$ cat config.mk
export PLATFORM = ihp-sg13g2
export DESIGN_NAME = divider_flat
export DESIGN_NICKNAME = d
export VERILOG_FILES = /design/src/rtl/divider_if.sv /design/src/rtl/divider.sv /design/src/flat_wrapper.sv
export SDC_FILE = /design/constraint.sdc
export NUM_CORES = 1
export LEC_CHECK = 0
export ABC_AREA = 1
export BUFFER_PORTS_ARGS = -buffer_cell sg13g2_buf_1
export CELL_PAD_IN_SITES_DETAIL_PLACEMENT = 1
export CELL_PAD_IN_SITES_GLOBAL_PLACEMENT = 2
export CORE_MARGIN = 30
export CORE_UTILIZATION = 34
export CTS_CLUSTER_DIAMETER = 50
export DETAILED_ROUTE_END_ITERATION = 7
export HOLD_SLACK_MARGIN = 0.02
export PLACE_DENSITY_LB_ADDON = 0.1
export RECOVER_POWER = 50
export SETUP_SLACK_MARGIN = 0.4
export SYNTH_ARGS = -nofsm -noshare
export SYNTH_HDL_FRONTEND = slang
export SYNTH_SLANG_ARGS = --single-unit
$ cat constraint.sdc
create_clock -name clk -period 3.5 [get_ports clk]
set_input_delay 0.7 -clock clk [delete_from_list [all_inputs] [get_ports clk]]
set_output_delay 0.7 -clock clk [all_outputs]
set_load 0.01 [all_outputs]
$ cat src/rtl/divider_if.sv
// divider_if: operand/result handshake between the CPU execute stage and the divider.
interface divider_if;
  logic [31:0] a;
  logic [31:0] b;
  logic [1:0]  op;
  logic        start;
  logic        busy;
  logic        valid;
  logic [31:0] c;
  logic        is_zero;
  logic        is_negative;
  modport master (output a, b, op, start, input busy, valid, c, is_zero, is_negative);
  modport slave  (input a, b, op, start, output busy, valid, c, is_zero, is_negative);
endinterface

$ cat src/rtl/divider.sv
// divider: 32-bit sequential restoring divider, one quotient bit per clock, signed/unsigned quotient or remainder.
module divider (
  input  logic      clk,
  input  logic      reset,
  divider_if.slave  s
);
  typedef enum logic [1:0] {IDLE, CALC, FIX} state_t;
  state_t      state, state_nxt;
  logic [1:0]  op_r;
  logic [31:0] dvd, dvs, a_abs, b_abs, q, r;
  logic [32:0] rem, rem_sh, trial;
  logic [4:0]  cnt;
  logic        qsign, rsign, sgn;
  always_comb begin
    state_nxt = state == IDLE ? (s.start ? CALC : IDLE) :
                state == CALC ? (cnt == 5'd0 ? FIX : CALC) : IDLE;
    sgn    = s.op[1];
    a_abs  = (sgn && s.a[31]) ? -s.a : s.a;
    b_abs  = (sgn && s.b[31]) ? -s.b : s.b;
    rem_sh = {rem[31:0], dvd[31]};
    trial  = rem_sh - {1'b0, dvs};
    q      = qsign ? -dvd : dvd;
    r      = rsign ? -rem[31:0] : rem[31:0];
  end
  // Divide-by-zero keeps an all-ones quotient by suppressing the quotient sign.
  always_ff @(posedge clk or posedge reset) begin
    if (reset) begin
      state   <= IDLE;
      op_r    <= 2'd0;
      dvd     <= 32'd0;
      dvs     <= 32'd0;
      rem     <= 33'd0;
      cnt     <= 5'd0;
      qsign   <= 1'b0;
      rsign   <= 1'b0;
      s.busy  <= 1'b0;
      s.valid <= 1'b0;
      s.c     <= 32'd0;
    end else begin
      state   <= state_nxt;
      s.valid <= state == FIX;
      if (state == IDLE && s.start) begin
        op_r   <= s.op;
        dvd    <= a_abs;
        dvs    <= b_abs;
        qsign  <= sgn && (s.a[31] ^ s.b[31]) && (s.b != 32'd0);
        rsign  <= sgn && s.a[31];
        rem    <= 33'd0;
        cnt    <= 5'd31;
        s.busy <= 1'b1;
      end else if (state == CALC) begin
        rem <= trial[32] ? rem_sh : trial;
        dvd <= {dvd[30:0], ~trial[32]};
        cnt <= cnt - 5'd1;
      end else if (state == FIX) begin
        s.c    <= op_r[0] ? r : q;
        s.busy <= 1'b0;
      end
    end
  end
  assign s.is_zero     = s.c == 32'd0;
  assign s.is_negative = s.c[31];
endmodule
$ cat src/flat_wrapper.sv
// flat-port wrapper written by rule: the top's interface ports become plain ports
module divider_flat 
  (clk, reset, s_a, s_b, s_op, s_start, s_busy, s_valid, s_c, s_is_zero, s_is_negative);
  divider_if s_i ();
  input  logic clk;
  input  logic reset;
  input wire logic [$bits(s_i.a)-1:0] s_a;
  input wire logic [$bits(s_i.b)-1:0] s_b;
  input wire logic [$bits(s_i.op)-1:0] s_op;
  input wire logic [$bits(s_i.start)-1:0] s_start;
  output wire logic [$bits(s_i.busy)-1:0] s_busy;
  output wire logic [$bits(s_i.valid)-1:0] s_valid;
  output wire logic [$bits(s_i.c)-1:0] s_c;
  output wire logic [$bits(s_i.is_zero)-1:0] s_is_zero;
  output wire logic [$bits(s_i.is_negative)-1:0] s_is_negative;
  assign s_i.a = s_a;
  assign s_i.b = s_b;
  assign s_i.op = s_op;
  assign s_i.start = s_start;
  assign s_busy = s_i.busy;
  assign s_valid = s_i.valid;
  assign s_c = s_i.c;
  assign s_is_zero = s_i.is_zero;
  assign s_is_negative = s_i.is_negative;
  divider u_core (.clk(clk), .reset(reset), .s(s_i));
endmodule
### Word level (Yosys, flattened, before mapping)

Index checks and enable logic that the tools add are counted.

* register bits: 140
* output and inout port bits: 36
* word-level logic and storage cells: 56

* add/sub/neg operators: 6
* equality and inequality tests: 3
* muxes and demuxes: 19
* bitwise logic cells: 4
* reductions and logical operators: 13

Operators with widths (number)
* $mux 32: 10
* $neg 32->32: 4
* $sub 33x32->33: 1
* $logic_not 32->1: 1
* $reduce_bool 32->1: 1
* $mux 5: 2
* $mux 2: 3
* $logic_and 1x1->1: 5
* $logic_not 5->1: 1
* $sub 5x1->5 const B: 1
* $mux 1: 4
* $reduce_bool 2->1: 2
* $not 1->1: 3
* $reduce_and 3->1: 1
* $eq 2x1->1 const B: 1
* $eq 2x2->1 const B: 1
* $logic_not 2->1: 1
* $ne 2x1->1 const B: 1
* $reduce_and 2->1: 1
* $xor 1x1->1: 1

### Longest topological paths before layout

Gate-level depths: netlist of the first run.

* depth in word-level cells: 4
* mapped depth: 41

### Worst setup path after synthesis of the first run

No wires, ideal clock.

* kind: in2reg
* start: input port s_b[0]
* end: register u_core.qsign
* data arrival time: 3.299 ns
* required time: 3.374 ns
* slack: 0.075 ns
* cell stages on the path: 27
* buffers on the path: 0
* cell sequence: inv_2 -> nand3b_1 -> nand2b_1 -> nor3_2 -> nor2b_1 -> nand2b_1 -> nand2b_1 -> nor3_2 -> nor2b_1 -> nand2b_1 -> nor3_2 -> nor2b_1 -> nor2b_2 -> nand2b_2 -> nor3_2 -> nor2b_1 -> nor2b_2 -> nand2b_1 -> nor3_1 -> nor2b_1 -> nor2b_1 -> nand2b_1 -> nor2_1 -> nand3b_1 -> a21o_1 -> nand4_1 -> o21ai_1

RTL lines
* start: declaration: RTL line flat_wrapper.sv:8 `input wire logic [$bits(s_i.b)-1:0] s_b;`
* end signal: assignment: RTL line divider.sv:46 `qsign <= sgn && (s.a[31] ^ s.b[31]) && (s.b != 32'd0);`
* end: declaration: RTL line divider.sv:13 `logic qsign, rsign, sgn;`

### Final worst setup path of the first run

* start: register u_core.dvs[4]
* end: register u_core.rem[10]

* cells in the longest elaborated chain, start to end: 4

RTL lines
* start: declaration: RTL line divider.sv:10 `logic [31:0] dvd, dvs, a_abs, b_abs, q, r;`
* start signal: assignment: RTL line divider.sv:45 `dvs <= b_abs;`
* $sub 33x32->33: RTL line divider.sv:21 `trial = rem_sh - {1'b0, dvs};`
* $mux 32: RTL line divider.sv:52 `rem <= trial[32] ? rem_sh : trial;`
* $mux 32: RTL line divider.sv:51 `end else if (state == CALC) begin`
* $mux 32: RTL line divider.sv:42 `if (state == IDLE && s.start) begin`
* end signal: assignment: RTL line divider.sv:52
* end: declaration: RTL line divider.sv:11 `logic [32:0] rem, rem_sh, trial;`

No other way between the ends. The select of a mux whose other input is x is not followed.
A chain may end at the register's enable or synchronous reset.

==> results of run 1 <==
==> metrics by stage <==
step | util [%] | hold WS (ns) | setup slack (ns) | TNS (ns) | cells
final | 52.39 | 0.2790 | -0.9249 | -17.07 | 2373
after global routing | 52.39 | 0.2997 | -1.083 | -30.49 | 2373
after CTS | 48.44 | 0.2837 | 0.1653 | 0 | 2297
after detailed placement | 36.59 | 0.2675 | -0.1669 | -0.6159 | 1617
after global placement | 36.57 | 0.2747 | -0.1507 | -0.3750 | 1616
after floorplan | - | 0.2521 | 0.1929 | 0 | 1424
==> synthesized netlist by cell type <==
cell type      instances
nand2_1              196
a21oi_1              148
nand3_1              144
dfrbpq_1             140
inv_1                131
o21ai_1              129
nor2_1               114
a22oi_1               73
xnor2_1               53
buf_1                 48
nand2b_1              35
nor2_2                33
inv_2                 26
buf_4                 24
nand3b_1              23
nand2_2               15
nor2b_1               15
xor2_1                15
buf_8                 13
nor3_1                10
nor4_1                 8
nor3_2                 6
a21o_1                 5
and2_1                 4
nand4_1                3
buf_2                  2
dlygate4sd2_1          2
mux2_1                 2
nor2b_2                2
and3_1                 1
inv_4                  1
inv_8                  1
nand2b_2               1
or2_1                  1
==> worst max-delay path by stage <==
stage / start / to / slack, ns / depth (start not counted)
floorplan: s_b[0] / u_core.qsign / 0.19 / 27
global placement: s_b[0] / u_core.qsign / -0.15 / 28
detailed placement: s_b[0] / u_core.qsign / -0.17 / 28
CTS: u_core.dvd[31] / u_core.rem[6] / 0.17 / 52
global route: u_core.dvs[4] / u_core.rem[10] / -1.08 / 46
finish: u_core.dvs[4] / u_core.rem[10] / -0.92 / 46
==> cell usage in the layout (no fill, tap or decap), types with 4 or more instances in the layout <==
cell type	synthesis	routed
buf_1	48	728
buf_2	2	180
nand2_1	196	157
nand3_1	144	144
inv_1	131	136
dfrbpq_1	140	134
a21oi_1	148	132
o21ai_1	129	129
nor2_1	114	95
buf_8	13	89
a22oi_1	73	73
nand2_2	15	54
xnor2_1	53	53
nor2_2	33	52
nand2b_1	35	32
inv_2	26	28
buf_16	0	26
nand3b_1	23	23
a21oi_2	0	16
xor2_1	15	15
nor3_1	10	9
nor2b_2	2	9
nor2b_1	15	8
nor4_1	8	8
nor3_2	6	7
dfrbpq_2	0	6
a21o_1	5	5
inv_4	1	4
nand2b_2	1	4
and2_1	4	4
==> layer usage <==
| layer | vias to the layer above | wire length, um |
|---|---|---|
| Metal1 | 6752 | - |
| Metal2 | 6766 | 41090 |
| Metal3 | 731 | 26100 |
| Metal4 | 2 | 8601 |
| Metal5 | - | 1 |
==> sequential cells by signal, indices dropped and copies added, names as in the netlist <==
register	count
u_core.cnt	5
u_core.dvd	32
u_core.dvs	32
u_core.op_r	1
u_core.qsign	1
u_core.rem	32
u_core.rsign	1
u_core.s.busy	1
u_core.s.c	32
u_core.s.valid	1
u_core.state	2
==> layout make-up <==
class	instances	share of cell area (%)
inverter	159	3.471
timing repair buffer	977	31.06
clock buffer	49	5.349
multi-input combinational	1036	35.46
clock inverter	12	0.2323
sequential	140	24.43
==> kinds of logic (layout without fill, tap and decap cells) <==
family	Yosys count	after routing	synth area share, %
multiplexers	2	2	0.1966
flip-flops	140	140	37.15
AO/OA/AOI/OAI	355	355	18.24
buffers and inverters	248	1197	10.73
AND/OR/NAND/NOR	611	611	28.33
XOR/XNOR	68	68	5.346
==> power by group <==
part           switching, mW  internal [mW]
registers              0.603           3.17
logic                   4.19           3.81
clock network          0.676           1.37
==> critical path, delay by kind of cell (launching register included) <==
family / cells / cell delay, ns
DFF: 1 / 0.30
AOI/OAI and AO/OA: 1 / 0.08
xor gates and xnor gates: 1 / 0.20
buffers and inverters: 34 / 2.64
and+or+nand+nor: 10 / 1.05
==> timing repair <==
action / in CTS / in global routing
setup buffers: 619 / 76
gates resized for setup: 53 / 347
pin swaps: 30 / 51
setup endpoints to repair: 44 / 62
==> results.ini, run 1 <==
[logic_synthesis]
syn-instance-count = 1424
yosys.area.top_type = dfrbpq_1
synth.top_cell.area_share_pct = 37.15
synth_area_leaders = dfrbpq_1, nand2_1, a21oi_1, nand3_1, o21ai_1
synth.avg_cell_area_um2 = 12.97
yosysWarnings = 1
synth.distinct_cells = 34
synth_seq_cells = 140
ys_seq_area_share_pct = 37.15
syn_nets = 1493
syn_area_mm2 = 0.01847

[timing]
setup_viol = 49
maxSlewViolCount = 0
drv_fanout = 1
worst_clock_skew_ns = 0.02276
hold_viol = 0
worstMarginPinSlew_ns = 0.5358
worst_slack_ns = -0.9249
fin_crit_ns = 4.425
fin_crit_sh_pct = 126.4
max_slew_margin_pct = 78.63
grt_setup_unrepaired = true
max_freq_mhz = 226.0

[routing]
drt-pass1-iter-count = 4
wl_per_cell_um = 31.94
vias_per_cell = 6.005
route.detailed.drc = 0
vias = 14250
totalWireLength_mm = 75.79
first_iter_violations = 1016
drtAntennaViolNets = 0

[finish]
nFillCells = 4039
final_area_mm2 = 0.02812
multi_input_area_mm2 = 0.009972
fin_nets = 2432
syn_to_final_growth_pct = 52.29
antenna_cells = 0
seqCellArea_mm2 = 0.006869
final_layout_size_suffix_gt1_share_pct = 20.27

[clock_tree]
cts_sinks = 140
clk_latency_ns = 0.39
numCtsBuffers = 49
cts_buffer_depth = 3
htree_num_levels = 5
root_buffer = buf_8
cts_tree = done
path_clk_slew_ns = 0.03
postCtsHoldBufs = 0

[place]
place_hpwl_mm = 37.21
io_buffers = 104
postPlaceCellArea_mm2 = 0.01964
gp_congestion = 0.5075

[global_routing]
grt_util_metal4_pct = 2.380
top_usage_layer = Metal2
metal2_usage_pct = 26.99
antenna_found_initial = 0
grt_usage_pct = 10.11
grt_util_metal3_pct = 12.83
grt_pass1_vias = 13850
grt_pass1_wl_mm = 100.4
grt_max_degree = 17
grt_overflow_total = 0

[setup_path]
r2r-start = u_core.dvs[4]
cp.arrival_ns = 4.66
ff2ff_path_depth = 46
max_stage_delay_ns = 0.30
crit_fanout = 4
crit_type = reg -> reg
cp-start-kind = flip-flop
rrSetupSlack_ns = -0.92
crit_path_end_kind = flip-flop
critPathSlowestCell = dfrbpq_1
crit_top_cell = buf_1
r2r_end = u_core.rem[10]
critical_path_required_ns = 3.74

[min_path]
min_to = u_core.state[1]
min_path_type = reg -> reg
min_path_cells = 1
min_from = u_core.cnt[4]

[floorplan]
start_util_pct = 34.40
ios = 105
die_w_um = 293.0
core_mm2 = 0.05368
taps = 0
rows = 61
dieArea_mm2 = 0.08588
fp.dieH_um = 293.0

[pwr]
power_mw = 13.81
irDropWorstVdd_uv = 8645
p_per_area_mw_per_mm2 = 491.0
power_leakage_nw = 1514

[run]
drv_cap = 0

[outcome]
violations = fanout limit, setup timing
status = finished, violations left

(Power assumes the default switching activity.)
==> inputs of run 2 (changes only) <==
--- a/config.mk
+++ b/config.mk
@@ -7,3 +7,2 @@
 export LEC_CHECK = 0
-export ABC_AREA = 1
 export BUFFER_PORTS_ARGS = -buffer_cell sg13g2_buf_1
@@ -12,3 +11,3 @@
 export CORE_MARGIN = 30
-export CORE_UTILIZATION = 34
+export CORE_UTILIZATION = 35
 export CTS_CLUSTER_DIAMETER = 50
--- a/constraint.sdc
+++ b/constraint.sdc
@@ -3,2 +3,2 @@
 set_output_delay 0.7 -clock clk [all_outputs]
-set_load 0.01 [all_outputs]
+set_load 0.02 [all_outputs]
==> results.ini, run 2 <==
[logic_synthesis]
syn-instance-count = 1323
syn_nets = 1392
synthMostInstantiatedCell = o21ai_1
ys_top_cells_by_count = o21ai_1, nand2_1, dfrbpq_1
ys_seq_area_share_pct = 37.41
synth_area_leaders = dfrbpq_1, o21ai_1, xnor2_1, nand2_1, buf_1
yosysWarnings = 1
synth.top_cell.area_share_pct = 37.41
synthFlopType = dfrbpq_1
syn_area_mm2 = 0.01834
yosys.area.top_type = dfrbpq_1
synth.distinct_cells = 32
synth.avg_cell_area_um2 = 13.86
synth_seq_cells = 140

[setup_path]
crit_fanout = 5
crit_path_end_kind = flip-flop
cp-start-kind = input port
cp.arrival_ns = 2.95
crit_type = in -> reg
critical_path_required_ns = 3.74

[timing]
setup_tns_ns = 0
max_slew_margin_pct = 76.00
grt_setup_unrepaired = false
maxSlewViolCount = 0
worstMarginPinSlew_ns = 0.6018
setup_viol = 0
max_freq_mhz = 368.4
hold_viol = 0
fin_crit_ns = 2.714
worst_clock_skew_ns = 0.007592
drv_fanout = 1
fin_crit_sh_pct = 77.55

[floorplan]
die_w_um = 288.9
rows = 60
start_util_pct = 35.39
ios = 105
dieArea_mm2 = 0.08345
fp.dieH_um = 288.9
taps = 0
core_mm2 = 0.05182

[outcome]
violations = fanout limit
status = finished, violations left

[global_routing]
grt_usage_pct = 6.822
grt_overflow_total = 0
antenna_found_initial = 0
grt_pass1_vias = 9964
grt_max_degree = 17
grt_pass1_wl_mm = 67.64

[finish]
final_common_cell = buf_1
final_cell_mix = buf_1, o21ai_1, nand2_1, dfrbpq_1, xnor2_1
final_layout_size_suffix_gt1_share_pct = 4.111
antenna_cells = 0
fin_nets = 1543
final_area_mm2 = 0.02053
syn_to_final_growth_pct = 11.97
nFillCells = 3783

[pwr]
p_per_area_mw_per_mm2 = 467.8
irDropWorstVdd_uv = 10330
power_leakage_nw = 1921

[place]
place_hpwl_mm = 35.10
postPlaceCellArea_mm2 = 0.01898
io_buffers = 104
gp_congestion = 0.5002

[clock_tree]
path_clk_slew_ns = 0.03
cts_buffer_depth = 3
postCtsHoldBufs = 0
numCtsBuffers = 49
cts_setup_buffers = 0
cts_sinks = 140
root_buffer = buf_8
cts_tree = done
htree_num_levels = 5
cts_resized = 0
clk_latency_ns = 0.37

[routing]
first_iter_violations = 341
wl_per_cell_um = 29.21
drt-metal2-wl_mm = 24.98
route.detailed.drc = 0
vias = 9075
wl_metal3_mm = 17.94
totalWireLength_mm = 43.36
dr_wl_metal4_um = 430
drtAntennaViolNets = 0
vias_per_cell = 6.115
drt-pass1-iter-count = 4

[min_path]
min_path_type = reg -> reg

[run]
drv_cap = 0

==> run 2: cell types whose count changed after synthesis, moves of 26 or more <==
cell / delta
a22oi_1: -32
xnor2_1: +71
xor2_1: +34
nor2_2: -33
inv_1: -72
o21ai_1: +71
buf_1: +59
inv_2: -26
a21oi_1: -96
nand3_1: -86
nand2_1: -49
==> run 2: path summary, 6_finish.rpt <==
path,startpoint,endpoint,slack [ns],cells after the start
worst max-delay path,s_a[0],u_core.dvd[30],0.79,13
worst min-delay path,u_core.cnt[4],u_core.state[1],0.29,1
worst max register to register,u_core.rem[2],u_core.rem[19],0.83,14
worst min register to register,u_core.cnt[4],u_core.state[1],0.29,1
max in group asynchronous,reset,u_core.dvs[25],1.92,5
min in group asynchronous,reset,u_core.s.c[24],0.74,2
==> run 2: per-stage QoR <==
| step | setup WS [ns] | hold slack, ns | power [mW] | instances | util (%) |
|---|---|---|---|---|---|
| floorplan | 0.8962 | 0.2516 | 6.709 | 1323 | - |
| CTS | 0.7540 | 0.2898 | 9.703 | 1484 | 39.65 |
| finish | 0.7856 | 0.2918 | 9.605 | 1484 | 39.62 |
| detailed placement | 0.3773 | 0.2780 | 7.676 | 1423 | 36.62 |
| global placement | 0.4312 | 0.2750 | 7.633 | 1423 | 36.62 |
| global route | 0.4506 | 0.3123 | 10.36 | 1484 | 39.62 |
==> run 2: kinds of logic (layout without fill, tap and decap cells) <==
logic type	after synthesis	count (layout)	synth area share [%]
buffers and inverters	179	340	7.016
DFF	140	140	37.41
xor gates and xnor gates	173	173	13.70
AOI/OAI and AO/OA	311	311	16.24
and+or+nand+nor	514	514	25.05
muxes	6	6	0.5938
==> run 2: worst max-delay path, cell delays in order <==
cell	delay [ns]
buf_1	0.11
nor4_2	0.23
and4_1	0.25
nand4_1	0.23
nand3b_1	0.25
or4_1	0.25
or4_1	0.26
nor4_2	0.15
nor2b_2	0.17
nand2b_1	0.09
nand2_1	0.07
xor2_1	0.12
a21oi_1	0.07
==> run 2: power breakdown <==
group	internal, mW	switching (mW)	total (mW)
registers	3.17	0.569	3.74
logic	1.70	2.18	3.88
clock network	1.36	0.620	1.99
==> run 2: metal layers <==
metal	GRT usage (%)	share of wire, %	up-vias
Metal2	17.57	58	4124
Metal5	0	0	-
Metal4	0.02026	0.99	0
Metal3	10.43	41	53
Metal1	-	-	4898
==> run 2: area by class of cell <==
type	count	area, um^2	area share (%)
Clock buffer	49	1504	7.326
Timing Repair Buffer	220	1602	7.803
Sequential cell	140	6858	33.40
Multi-Input combinational cell	1004	10180	49.58
Clock inverter	12	65.32	0.3181
Inverter	59	321.1	1.564
